## src/rtl/rally_referee.sv

```systemverilog
// Point/score referee for the LED tennis game: detects misses and early swings, keeps score, picks the server.
// Optional deuce rule (win by two) is enabled by defining DEUCE_WIN_BY_TWO_EN.
module rally_referee #(
  parameter int unsigned WIN_SCORE  = 7,
  parameter int unsigned POINT_HOLD = 8
) (
  input  logic        clk,
  input  logic        reset,
  input  logic        tick,
  input  logic [15:0] led,
  input  logic        serve_button_player1,
  input  logic        serve_button_player2,
  output logic        ball_enable,
  output logic        ball_load,
  output logic        load_side,
  output logic        server,
  output logic [3:0]  score_p1,
  output logic [3:0]  score_p2,
  output logic        point_p1,
  output logic        point_p2,
  output logic        game_over,
  output logic        winner
);

  typedef enum logic [1:0] {SERVE_WAIT, RALLY, POINT, GAME_OVER} state_t;

  localparam logic [3:0] WIN       = 4'(WIN_SCORE);
  localparam logic [3:0] CAP       = 4'(WIN_SCORE + 1);
  localparam logic [7:0] HOLD_LAST = 8'(POINT_HOLD - 1);

  state_t     state_q, state_d;
  logic [3:0] score1_q, score1_d, score2_q, score2_d;
  logic [7:0] hold_q, hold_d;
  logic       server_q, server_d, load_side_q, load_side_d;
  logic       ball_load_q, ball_load_d, pt1_q, pt1_d, pt2_q, pt2_d;
  logic       winner_q, winner_d, last_end_q, last_end_d;
  logic [1:0] btn_prev_q;

  logic       rise1, rise2, bad1, bad2;
  logic       award1, award2, replay;
  logic [3:0] inc1, inc2;
  logic       tie1, tie2, win1, win2;

  assign rise1 = serve_button_player1 & ~btn_prev_q[1];
  assign rise2 = serve_button_player2 & ~btn_prev_q[0];
  // A swing is only legal while the ball sits on the swinger's end LED.
  assign bad1  = rise1 & ~led[15];
  assign bad2  = rise2 & ~led[0];

  assign inc1 = (score1_q < CAP) ? score1_q + 4'd1 : score1_q;
  assign inc2 = (score2_q < CAP) ? score2_q + 4'd1 : score2_q;

`ifdef DEUCE_WIN_BY_TWO_EN
  assign tie1 = (inc1 == score2_q) && (inc1 >= WIN);
  assign tie2 = (inc2 == score1_q) && (inc2 >= WIN);
  assign win1 = (score1_q >= WIN) && ({1'b0, score1_q} >= {1'b0, score2_q} + 5'd2);
  assign win2 = (score2_q >= WIN) && ({1'b0, score2_q} >= {1'b0, score1_q} + 5'd2);
`else
  assign tie1 = 1'b0;
  assign tie2 = 1'b0;
  assign win1 = (score1_q >= WIN);
  assign win2 = (score2_q >= WIN);
`endif

  always_comb begin
    award1 = 1'b0;
    award2 = 1'b0;
    replay = 1'b0;
    if (led == 16'h0000) begin
      award1 = last_end_q;
      award2 = ~last_end_q;
    end else if (bad1 && bad2) begin
      replay = 1'b1;
    end else if (bad1) begin
      award2 = 1'b1;
    end else if (bad2) begin
      award1 = 1'b1;
    end
  end

  always_comb begin
    state_d     = state_q;
    score1_d    = score1_q;
    score2_d    = score2_q;
    hold_d      = hold_q;
    server_d    = server_q;
    load_side_d = load_side_q;
    ball_load_d = 1'b0;
    pt1_d       = 1'b0;
    pt2_d       = 1'b0;
    winner_d    = winner_q;
    last_end_d  = last_end_q;
    case (state_q)
      SERVE_WAIT: begin
        if (server_q ? rise2 : rise1) state_d = RALLY;
      end
      RALLY: begin
        if (led[15]) last_end_d = 1'b0;
        if (led[0])  last_end_d = 1'b1;
        if (award1 || award2 || replay) begin
          state_d = POINT;
          hold_d  = '0;
        end
        if (award1) begin
          score1_d = tie1 ? WIN - 4'd1 : inc1;
          if (tie1) score2_d = WIN - 4'd1;
          pt1_d    = 1'b1;
          server_d = 1'b1;
        end
        if (award2) begin
          score2_d = tie2 ? WIN - 4'd1 : inc2;
          if (tie2) score1_d = WIN - 4'd1;
          pt2_d    = 1'b1;
          server_d = 1'b0;
        end
      end
      POINT: begin
        if (tick) begin
          if (hold_q == HOLD_LAST) begin
            hold_d = '0;
            if (win1 || win2) begin
              state_d  = GAME_OVER;
              winner_d = ~win1;
            end else begin
              state_d     = SERVE_WAIT;
              ball_load_d = 1'b1;
              load_side_d = server_q;
            end
          end else begin
            hold_d = hold_q + 8'd1;
          end
        end
      end
      GAME_OVER: begin
        if (rise1 || rise2) begin
          score1_d    = '0;
          score2_d    = '0;
          server_d    = 1'b1;
          ball_load_d = 1'b1;
          load_side_d = 1'b1;
          state_d     = SERVE_WAIT;
        end
      end
      default: state_d = SERVE_WAIT;
    endcase
  end

  // Previous button levels reset high so a button held through reset release is not an edge.
  always_ff @(posedge clk or negedge reset) begin
    if (!reset) begin
      state_q     <= SERVE_WAIT;
      score1_q    <= '0;
      score2_q    <= '0;
      hold_q      <= '0;
      server_q    <= 1'b1;
      load_side_q <= 1'b1;
      ball_load_q <= 1'b0;
      pt1_q       <= 1'b0;
      pt2_q       <= 1'b0;
      winner_q    <= 1'b0;
      last_end_q  <= 1'b1;
      btn_prev_q  <= 2'b11;
    end else begin
      state_q     <= state_d;
      score1_q    <= score1_d;
      score2_q    <= score2_d;
      hold_q      <= hold_d;
      server_q    <= server_d;
      load_side_q <= load_side_d;
      ball_load_q <= ball_load_d;
      pt1_q       <= pt1_d;
      pt2_q       <= pt2_d;
      winner_q    <= winner_d;
      last_end_q  <= last_end_d;
      btn_prev_q  <= {serve_button_player1, serve_button_player2};
    end
  end

  assign ball_enable = (state_q == RALLY);
  assign game_over   = (state_q == GAME_OVER);
  assign ball_load   = ball_load_q;
  assign load_side   = load_side_q;
  assign server      = server_q;
  assign score_p1    = score1_q;
  assign score_p2    = score2_q;
  assign point_p1    = pt1_q;
  assign point_p2    = pt2_q;
  assign winner      = winner_q;

endmodule

```

## config.mk

```make
export PLATFORM = ihp-sg13g2
export DESIGN_NAME = rally_referee
export DESIGN_NICKNAME = d
export VERILOG_FILES = /design/src/rtl/rally_referee.sv
export SDC_FILE = /design/constraint.sdc
export NUM_CORES = 1
export LEC_CHECK = 0
export ABC_AREA = 0
export BUFFER_PORTS_ARGS = -buffer_cell sg13g2_buf_2
export CORE_MARGIN = 30
export CORE_UTILIZATION = 35
export CTS_CLUSTER_SIZE = 7
export DETAILED_ROUTE_END_ITERATION = 6
export GPL_TIMING_DRIVEN = 0
export MAX_ROUTING_LAYER = Metal4
export PLACE_DENSITY = 0.57
export SYNTH_ARGS = -nofsm -noshare
export SYNTH_HDL_FRONTEND = slang
export SYNTH_SLANG_ARGS = --single-unit
```

## constraint.sdc

```tcl
create_clock -name clk -period 1.1 [get_ports clk]
set_input_delay 0.22 -clock clk [delete_from_list [all_inputs] [get_ports clk]]
set_output_delay 0.22 -clock clk [all_outputs]
set_load 0.02 [all_outputs]
```

* Word-level counts from Yosys, hierarchy flattened
Cells that the tools add are included.
** Storage, ports and cells
- Bits in registers :: 27
- Output and inout port bits :: 16
- Logic and storage cells :: 110
** Operators by class
- Order comparisons :: 4
- $add $sub $neg :: 3
- Bitwise logic cells :: 10
- Reductions and logical operators :: 19
- Equal/unequal tests :: 15
- Multiplexer cells :: 47
** Operators by type and width (number)
- $mux W1 :: 26
- $mux W8 :: 3
- $mux W4 :: 5
- $logic_not A16 Y1 :: 1
- $pmux W4 S2 :: 2
- $pmux W8 S2 :: 1
- $mux W2 :: 6
- $ne A2 B1 Y1 const B :: 6
- $reduce_and A4 Y1 :: 3
- $reduce_and A5 Y1 :: 2
- $add A4 B1 Y4 const B :: 2
- $add A8 B1 Y8 const B :: 1
- $eq A8 B3 Y1 const B :: 1
- $ge A4 B3 Y1 const B :: 2
- $lt A4 B4 Y1 const B :: 2
- $ne A2 B2 Y1 const B :: 4
- $pmux W2 S4 :: 1
- $reduce_bool A2 Y1 :: 4
- $not A1 Y1 :: 6
- $pmux W1 S2 :: 3
- $reduce_and A3 Y1 :: 2
- $and A1 B1 Y1 :: 4
- $eq A2 B2 Y1 const B :: 2
- $logic_or A1 B1 Y1 :: 4
- other kinds (5) :: 5

* Logic depth before layout (Yosys ltp)
Gate-level depths: netlist of run 1.
- Word-level depth :: 11
- Mapped depth :: 6
- Mapped depth without buffers :: 6

* Least setup slack after synthesis of run 1
Ideal clock, no wire load.
- Kind :: input-to-reg
- Start point :: input port led[11]
- End point :: register score1_q[2], in the netlist score_p1[2]
- Library setup time :: 0.122 ns
- Arrival :: 0.998 ns
- Path slack :: -0.020 ns
- Cell stages on the path :: 6
- Path buffers :: 1
- Cells stage by stage :: nor4_2 > nand4_1 > buf_4 > mux2_2 > nor3_2 > mux2_1
** Between the ends
- Longest elaborated chain between the ends :: 4
** RTL lines
- from (decl) :: line 10 : input logic [15:0] led,
- $logic_not A16 Y1 :: line 69 : if (led == 16'h0000) begin
- $mux W1 :: line 69
- $ne A2 B1 Y1 (no line)
- $reduce_and A4 Y1 (no line)
- to (signal assigned) :: line 165 : score1_q <= score1_d;
- to (decl) :: line 32 : logic [3:0] score1_q, score1_d, score2_q, score2_d;
No other way between the ends.
A chain may end at the register's enable or synchronous reset.

* Final worst setup path of run 1
Ends and elaborated chain as after synthesis.

==> results of run 1 <==
-- layout make-up --
class | instances | share of cell area [%]
buffer | 2 | 0.643
clock inverter | 1 | 0.161
inverter | 15 | 2.63
timing repair buffer | 52 | 15.9
multi-input combinational | 123 | 39.2
sequential | 27 | 39.3
clock buffer | 5 | 2.14
-- kinds of logic after synthesis --
logic type      Yosys count
xor+xnor                  4
flops                    27
buf+inv                  18
simple gates             83
compound gates           31
mux                       5
-- registers in the layout, indices dropped and copies added (netlist names) --
name        cells
state_q         2
ball_load       1
load_side       1
winner          1
last_end_q      1
point_p1        1
btn_prev_q      2
hold_q          8
score_p1        4
server          1
point_p2        1
score_p2        4
-- layout by cell type, fill, tap and decap left out, drive strengths merged --
| cell | netlist | routed |
|---|---|---|
| a21o | 4 | 4 |
| and3 | 1 | 1 |
| buf | 3 | 59 |
| o21ai | 16 | 16 |
| nand3b | 5 | 5 |
| inv | 15 | 16 |
| xnor2 | 2 | 2 |
| nor4 | 9 | 9 |
| xor2 | 2 | 2 |
| a21oi | 9 | 9 |
| dfrbpq | 27 | 27 |
| nor3 | 1 | 1 |
| nor2b | 4 | 4 |
| and4 | 2 | 2 |
| nand2b | 4 | 4 |
| and2 | 3 | 3 |
| mux2 | 5 | 5 |
| nand4 | 3 | 3 |
| nor2 | 11 | 11 |
| or4 | 5 | 5 |
| nand2 | 15 | 15 |
| a22oi | 2 | 2 |
| nand3 | 20 | 20 |
-- final timing paths --
path / startpoint / to / slack, ns
max reg2reg: btn_prev_q[1]$_DFF_PN1_ / score_p2[2]$_DFFE_PN0P_ / 0.05
min reg2reg: winner$_DFFE_PN0P_ / winner$_DFFE_PN0P_ / 0.29
min: serve_button_player1 / btn_prev_q[1]$_DFF_PN1_ / 0.16
max: led[11] / score_p1[2]$_DFFE_PN0P_ / 0.04
min in group asynchronous: reset / state_q[0]$_DFFE_PN0P_ / 0.36
max in group asynchronous: reset / point_p1$_DFF_PN0_ / 0.19
-- per-layer routing --
layer / vias to the layer above / share of wire [%] / global-route usage [%]
Metal1: 732 / - / -
Metal5: - / 0 / -
Metal4: 0 / 2.5 / 0
Metal2: 620 / 58 / 9.52
Metal3: 19 / 40 / 5.53
-- where the power goes --
group / internal [mW] / switching, mW / total [mW]
Sequential: 1.73 / 0.198 / 1.92
Combinational: 0.372 / 0.499 / 0.871
Clock: 0.171 / 0.206 / 0.377
Total: 2.27 / 0.903 / 3.17
-- what timing repair did --
action,CTS,global route
setup buffers,1,8
pin swaps,0,7
resized for setup,12,9
endpoints found under the setup margin,11,12
-- worst register-to-register path: cells and delay by family (launching register included) --
family        cells  stage delay, ns
flops             1            0.20
simple gates      4            0.54
mux               1            0.18
==> reports/metrics.yaml, run 1 <==
grt:
  overflow: 0
  grt_use_total_pct: 5.06
  grt_pass1_vias: 1348
  antenna_found_initial: 0
  grt_max_degree: 9
  grt_pass1_wl_um: 8780
cells_and_area:
  layout.nets: 247
  fillCellCount: 493
  syn2layout_area_growth_pct: 24.2
  utilization_pct: 44.3
  layout-drive-gt1-share_pct: 28.9
  diodes: 0
  final_cell_area_mm2: 0.00339
  seq_area_mm2: 0.00133
  multiInputGateArea_mm2: 0.00133
  stdcell_count: 225
setup_path:
  crit_fanout: 8
  cp-start-kind: "input port"
  crit_slowest_cell: "mux2_2"
  arrival_ns: 1.15
  crit_cells: 7
  cp_top_family: "simple AND/OR/NAND/NOR gates"
  crit_chain: "buf_16, nor4_2, nand4_1, buf_4, mux2_2, nor3_2, mux2_1"
  critPathKind: "in2reg"
  cpPeakStageDelay_ns: 0.20
  rr_worst_depth: 5
  path_buf_inv: 2
  crit_required_ns: 1.19
  critPathCaptureType: "flop"
sta:
  fin_ws_ns: 0.0361
  finalCritPeriodShare_pct: 96.7
  skew_ns: 0.00374
  hold_violations: 0
  slew_headroom_pct: 88.9
  setup_viol: 0
  tns_ns: 0
  rsz0062_at_grt: "true"
  drv_fanout: 0
  fmax_ghz: 0.940
  hold_ws_ns: 0.156
  min_period_ns: 1.06
  max_slew.worst_pin.slew_ns: 0.279
  drv_slew: 0
clocking:
  cts.clk_slew.worst_paths_ns: 0.05
  cts_tree: "built"
  cts_made_buffers: 5
  ctsHtreeMaxLevel: 2
  cts_hold_buf: 0
  cts_root_buffer: "buf_4"
  cts_num_sinks: 27
  cts.path.max_buffers: 2
  clk_latency_ns: 0.20
synthesis:
  ys_seq_elements: 27
  synth.most_common_cell: "dfrbpq_1"
  syn-instance-count: 168
  synthSimpleGateAreaFrac_pct: 30.8
  ys_seq_area_share_pct: 48.5
  synth_warnings: 1
  ys_top_cells_by_area: "dfrbpq_1 49%, nand3_1 6.7%, o21ai_1 5.3%"
  synth_comb_area_leader: "simple AND/OR/NAND/NOR gates"
  syn_nets: 189
  mappedNetlistArea_mm2: 0.00273
  synth_xor_area_share_pct: 2.13
  synth_area_per_cell_um2: 16.2
  synth_flop_cell: "dfrbpq_1"
  synthTopCellsByCount: "27 x dfrbpq_1, 20 x nand3_1, 16 x o21ai_1, 15 x inv_1, 15 x nand2_1"
  synth_top_cell_by_area: "dfrbpq_1"
  synth.top_cell.area_share_pct: 48.5
  synth-compound-area-share_pct: 11.0
  ys_types: 26
  synthMuxAreaShare_pct: 3.53
routing:
  drt_pre_antenna_iters: 4
  route.detailed.drc: 0
  drtAntennaViolNets: 0
  wl_um: 5950
  wl_per_cell_um: 26.4
  wl_metal3_um: 2370
  drt-initial-drc-count: 56
  dr_wl_metal4_um: 147
  vias: 1371
  wl_metal2_um: 3430
  via_per_inst: 6.09
floorplanning:
  die-area_mm2: 0.0220
  num_tap_cells: 0
  placementRows: 23
  die_w_um: 148
  io_pins: 37
  die_h_um: 148
  core_area_mm2: 0.00764
  start_util_pct: 35.7
flow_run:
  max_cap_violations: 0
min_path:
  worst_hold_path.num_cells: 2
  hold_path_class: "in2reg"
power:
  total_power_mw: 3.17
  power_density_mw_per_mm2: 937
  ir_drop_mv: 8.38
  leakage_nw: 279
place:
  dp_hpwl_um: 4590
  pre_cts_ws_ns: -0.201
  post_dp_cell_area_mm2: 0.00310
  gp_congestion: 0.585
  io_buffers: 36
  dp_cells: 211
status:
  status: "completed"
(Power assumes the default switching activity.)
==> run 2, diff against run 1 <==
SETUP_SLACK_MARGIN = 0.2   (was default)
==> run 2 against run 1 <==
  * Sequential share of layout area decreased by 3.9 points
  * Via count increased by 10%
  * Count of clock-buffer cells in the layout unchanged
  * Register-to-register slack got worse by 0.02 ns
  * Clock power increased by 2%
  * Clock skew increased by 0.0020 ns
  * Routed wire length increased by 14%
  * First-iteration DRC count increased by 11%
  * Worst hold slack about the same
  * Fmax decreased by 0.95%
  * Design area increased by 12%
  * Sequential cell count unchanged
  * Critical path type is now reg2reg
==> reports/metrics.yaml, run 2 (synthesis results as in run 1) <==
setup_path:
  cpPeakStageDelay_ns: 0.21  # about the same
  critPathKind: "reg2reg"
  crit_slowest_cell: "dfrbpq_1"
  cp-start-kind: "flop"
  path_buf_inv: 0  # -2
  crit_chain: "nand3b_1, nand2b_1, mux2_2, nor3_2, mux2_1"
  cp_top_family: "simple AND/OR/NAND/NOR gates"
  critPathCaptureType: "flop"
  crit_fanout: 8  # unchanged
  arrival_ns: 1.16  # about the same
  crit_required_ns: 1.18  # about the same
cells_and_area:
  layout-drive-gt1-share_pct: 31.2  # +2.3 points
  layout.nets: 282  # +14%
  seq_area_mm2: 0.00134  # +0.82%
  syn2layout_area_growth_pct: 39.1
  layout_common_cells: "46 x buf_1, 31 x buf_2, 20 x nand3_1, 17 x dfrbpq_1, 16 x o21ai_1"
  diodes: 0  # unchanged
  final_common_cell: "buf_1"
  largest_reg_flops: 8  # unchanged
  largest-register: "hold_q"
  fillCellCount: 454  # -7.9%
  utilization_pct: 49.6  # +5.3 points
  multiInputGateArea_mm2: 0.00137  # +3.4%
grt:
  grtUsagemetal3_pct: 6.11  # +0.58 points
  use_metal4_pct: 0  # unchanged
  grt_use_total_pct: 5.59  # +0.52 points
  grt.busiest_layer: "Metal2"
  use_metal2_pct: 10.5  # +0.97 points
  grt_max_degree: 9  # unchanged
  grt_pass1_wl_um: 10100  # +15%
  grt_pass1_vias: 1514  # +12%
  overflow: 0  # unchanged
  antenna_found_initial: 0  # unchanged
routing:
  route.detailed.drc: 0  # unchanged
  drt-initial-drc-count: 62  # +11%
  wl_per_cell_um: 26.0  # -1.5%
  vias: 1508  # +10%
  drtAntennaViolNets: 0  # unchanged
  wl_um: 6770  # +14%
  drt_pre_antenna_iters: 4  # unchanged
  via_per_inst: 5.80  # -4.8%
sta:
  max_slew.worst_pin.slew_ns: 0.241  # -0.0379 ns
  setup_viol: 0  # unchanged
  finalCritPeriodShare_pct: 97.6  # +0.93 points
  min_period_ns: 1.07  # +0.0102 ns
  skew_ns: 0.00576  # +0.00202 ns
  rsz0062_at_grt: "true"
  hold_ws_ns: 0.157  # +0.000435 ns
  slew_headroom_pct: 90.4  # +1.5 points
  drv_slew: 0  # unchanged
  fin_ws_ns: 0.0259  # -0.0102 ns
  hold_violations: 0  # unchanged
  fmax_ghz: 0.931  # -0.95%
  drv_fanout: 0  # unchanged
place:
  io_buffers: 36  # unchanged
  pre_cts_ws_ns: -0.188  # +0.0131 ns
  gp_congestion: 0.592  # +1.2%
  dp_hpwl_um: 4720  # +2.9%
floorplanning:
  num_tap_cells: 0  # unchanged
  placementRows: 23  # unchanged
  core_area_mm2: 0.00764  # unchanged
  die-area_mm2: 0.0220  # unchanged
  die_h_um: 148  # unchanged
  start_util_pct: 35.7  # unchanged
  io_pins: 37  # unchanged
  die_w_um: 148  # unchanged
clocking:
  cts.clk_slew.worst_paths_ns: 0.05  # about the same
  cts_made_buffers: 5  # unchanged
  ctsHtreeMaxLevel: 2  # unchanged
  cts_num_sinks: 27  # unchanged
  cts_tree: "built"
  clk_latency_ns: 0.20  # about the same
  cts_root_buffer: "buf_4"
  cts.path.max_buffers: 2  # unchanged
  cts_hold_buf: 0  # unchanged
flow_run:
  max_cap_violations: 0  # unchanged
status:
  status: "completed"
min_path:
  hold_path_class: "in2reg"
power:
  leakage_nw: 263  # -5.8%
  ir_drop_mv: 6.02  # -28%
  power_density_mw_per_mm2: 914  # -2.4%
run 2: cell count changes in the layout (fill, tap and decap cells not counted), moves of 2 or more:
cell / delta
nor2_2: +2
nor2_1: -2
dfrbpq_2: +6
buf_4: +2
buf_1: +32
buf_8: +2
buf_2: -2
dfrbpq_1: -6
nor4_1: -3
nor4_2: +3
run 2: layer usage:
metal / wire length [um] / vias to the layer above / share of wire (%)
Metal1: - / 806 / -
Metal2: 4020 / 684 / 59
Metal3: 2690 / 18 / 40
Metal4: 57 / 0 / 0.84
Metal5: 0 / - / 0
run 2: what timing repair did:
item / 4_1_cts / 5_1_grt
pin swaps: 17 / 14
gates resized for setup: 29 / 13
setup endpoints to repair: 27 / 26
setup buffers: 26 / 17
run 2: stage by stage:
| stage | area, um2 | TNS, ns | power (mW) | std cells |
|---|---|---|---|---|
| 4_1_cts | 3540 | 0 | 3.33 | 243 |
| 3_3_place_gp | 3090 | -1.70 | 2.72 | 204 |
| 6_report | 3790 | 0 | 3.47 | 260 |
| 2_1_floorplan | 2760 | -0.0281 | 2.42 | 168 |
| 5_1_grt | 3790 | -0.0700 | 3.64 | 260 |
| 3_5_place_dp | 3140 | -1.54 | 2.75 | 211 |
run 2: final cells by class:
cell class / instances / area share, %
Multi-Input combinational cell: 123 / 36.2
Sequential cell: 27 / 35.4
Timing Repair Buffer: 86 / 22.7
Inverter: 15 / 2.68
Clock buffer: 5 / 1.91
Buffer: 3 / 0.957
Clock inverter: 1 / 0.144
run 2: final timing paths:
kind                                         startpoint                      end  slack, ns  cells past startpoint
worst max-delay path            btn_prev_q[0]$_DFF_PN1_  score_p1[2]$_DFFE_PN0P_       0.03                      5
worst min-delay path               serve_button_player1  btn_prev_q[1]$_DFF_PN1_       0.16                      2
worst max register to register  btn_prev_q[0]$_DFF_PN1_  score_p1[2]$_DFFE_PN0P_       0.03                      5
worst min register to register       winner$_DFFE_PN0P_       winner$_DFFE_PN0P_       0.30                      2
max in group asynchronous                         reset    hold_q[1]$_DFFE_PN0P_       0.40                      3
min in group asynchronous                         reset  score_p2[3]$_DFFE_PN0P_       0.20                      1
run 2: worst register-to-register path: cells and delay by family, from the launching register on:
family	cells	stage delay, ns
and+or+nand+nor	3	0.40
DFF	1	0.21
muxes	2	0.36
run 2: where the power goes:
part	total, mW	switching [mW]	internal (mW)
combinational	1.16	0.626	0.529
clock	0.386	0.214	0.171
sequential	1.92	0.181	1.74
==> run 3, diff against run 2 <==
CTS_BUF_LIST = sg13g2_buf_16   (was default)
==> run 3 against run 2 <==
  * Largest power group unchanged
  * Clock power is 150% higher
  * Final cell count shrank 3.5%
  * Sequential cell count stayed put
  * Critical path type is now in2reg
  * Critical endpoint is now score_p2[0]$_DFFE_PN0P_
  * The flow now finishes with violations (setup timing)
  * Sequential power about the same
  * Design area up 2.9%
==> reports/metrics.yaml, run 3 (synthesis results as in run 1) <==
sta:
  skew_ns: 0.00226  # -0.00350 ns
  min_period_ns: 1.13  # +0.0515 ns
  fin_ws_ns: -0.0256  # -0.0515 ns
  setup_viol: 5  # +5
  drv_slew: 0  # unchanged
  drv_fanout: 0  # unchanged
  max_slew.worst_pin.slew_ns: 0.237  # -0.00367 ns
  hold_violations: 0  # unchanged
  slew_headroom_pct: 90.5  # +0.15 points
  rsz0062_at_grt: "true"
  finalCritPeriodShare_pct: 102  # +4.7 points
  fmax_ghz: 0.888  # -4.6%
routing:
  wl_per_cell_um: 27.0  # +3.8%
  drt-initial-drc-count: 50  # -19%
  route.detailed.drc: 0  # unchanged
  drtAntennaViolNets: 0  # unchanged
  drt_pre_antenna_iters: 4  # unchanged
  wl_um: 6780  # +0.16%
  via_per_inst: 5.85  # +0.84%
  vias: 1468  # -2.7%
place:
  dp_hpwl_um: 4720  # unchanged
  dp_cells: 211  # unchanged
  gp_congestion: 0.592  # unchanged
  post_dp_cell_area_mm2: 0.00314  # unchanged
  io_buffers: 36  # unchanged
cells_and_area:
  utilization_pct: 51.1  # +1.4 points
  layout_common_cells: "36 x buf_2, 33 x buf_1, 20 x nand3_1, 19 x dfrbpq_1, 16 x o21ai_1"
  syn2layout_area_growth_pct: 43.1
  stdcell_count: 251  # -3.5%
  largest-register: "hold_q"
  layout.nets: 273  # -3.2%
  final_cell_area_mm2: 0.00390  # +2.9%
  largest_reg_flops: 8  # unchanged
  fillCellCount: 438  # -3.5%
  layout-drive-gt1-share_pct: 33.5  # +2.3 points
  final_common_cell: "buf_2"
  diodes: 0  # unchanged
clocking:
  cts_made_buffers: 5  # unchanged
  cts_num_sinks: 27  # unchanged
  cts_tree: "built"
  cts.path.max_buffers: 2  # unchanged
  cts_root_buffer: "buf_16"
  cts.clk_slew.worst_paths_ns: 0.02  # -0.03 ns
  clk_latency_ns: 0.14  # -0.06 ns
  ctsHtreeMaxLevel: 2  # unchanged
grt:
  grt_pass1_vias: 1469  # -3.0%
  overflow: 0  # unchanged
  grt_max_degree: 9  # unchanged
  grt_use_total_pct: 5.69  # +0.11 points
  grt_pass1_wl_um: 10000  # -0.43%
  antenna_found_initial: 0  # unchanged
setup_path:
  path_buf_inv: 2  # +2
  critPathKind: "in2reg"
  crit_fanout: 6  # -2
  cp_top_family: "multiplexers"
  arrival_ns: 1.13  # -0.03 ns
  cp-start-kind: "input port"
  crit_chain: "buf_16, nor4_2, nand4_1, buf_4, mux2_2, mux2_1, o21ai_1"
  critPathCaptureType: "flop"
  crit_required_ns: 1.10  # -0.08 ns
  cpPeakStageDelay_ns: 0.18  # -0.03 ns
  crit_slowest_cell: "mux2_2"
floorplanning:
  num_tap_cells: 0  # unchanged
  die-area_mm2: 0.0220  # unchanged
  start_util_pct: 35.7  # unchanged
  die_w_um: 148  # unchanged
  io_pins: 37  # unchanged
  die_h_um: 148  # unchanged
  core_area_mm2: 0.00764  # unchanged
  placementRows: 23  # unchanged
status:
  violations: "setup timing"
  status: "complete, but fails checks"
min_path:
  hold_path_class: "in2reg"
power:
  power_density_mw_per_mm2: 1040  # +14%
  ir_drop_mv: 8.91  # +48%
  leakage_nw: 262  # -0.37%
flow_run:
  max_cap_violations: 0  # unchanged
[run 3: cell types whose count changed in the layout (fill, tap and decap cells not counted)]
| cell | before | now |
|---|---|---|
| buf_4 | 10 | 2 |
| buf_1 | 46 | 33 |
| dfrbpq_2 | 10 | 8 |
| dfrbpq_1 | 17 | 19 |
| nor2_2 | 3 | 4 |
| buf_2 | 31 | 36 |
| buf_16 | 2 | 7 |
| nor2_1 | 8 | 7 |
| buf_8 | 5 | 7 |
[run 3: area by class of cell]
class | instances | area [um2] | share of cell area, %
buffer | 3 | 30.8 | 0.791
clock buffer | 5 | 227 | 5.82
clock inverter | 1 | 5.44 | 0.140
inverter | 15 | 102 | 2.61
multi-input combinational | 123 | 1380 | 35.3
sequential | 27 | 1340 | 34.3
timing repair buffer | 77 | 820 | 21.0
[run 3: path summary, 6_finish.rpt]
check	startpoint	end	slack, ns	cells past startpoint
max reg2reg	btn_prev_q[1]$_DFF_PN1_	score_p2[3]$_DFFE_PN0P_	0.05	6
min	serve_button_player2	btn_prev_q[0]$_DFF_PN1_	0.22	2
min reg2reg	winner$_DFFE_PN0P_	winner$_DFFE_PN0P_	0.29	2
max in group asynchronous	reset	score_p1[1]$_DFFE_PN0P_	0.35	3
max	led[11]	score_p2[0]$_DFFE_PN0P_	-0.03	7
min in group asynchronous	reset	score_p2[3]$_DFFE_PN0P_	0.26	1
[run 3: power breakdown]
part | internal, mW | switching (mW) | total [mW]
clock network | 0.665 | 0.288 | 0.954
logic | 0.558 | 0.631 | 1.19
registers | 1.75 | 0.177 | 1.92
total | 2.97 | 1.10 | 4.07
[run 3: per-layer routing]
layer   up-vias  GRT usage (%)  routed length [um]
Metal2      665           11.1                4080
Metal4        0              0                  44
Metal1      790              -                   -
Metal5        -              -                   0
Metal3       13           5.90                2660
[run 3: timing repair]
item | in CTS | in global routing
hold buffers | 0 | 0
gates resized for setup | 31 | 13
pin swaps | 24 | 14
cloned | 0 | 0
setup buffers | 20 | 14
endpoints found under the setup margin | 27 | 26
[run 3: per-stage QoR]
stage               hold slack [ns]  setup WS (ns)  power (mW)  setup TNS, ns
floorplan                     0.269        -0.0193        2.42        -0.0281
global placement              0.281         -0.191        2.72          -1.70
detailed placement            0.284         -0.188        2.75          -1.54
CTS                           0.208        -0.0189        3.94        -0.0303
global route                  0.219        -0.0755        4.25         -0.663
finish                        0.217        -0.0256        4.07        -0.0562
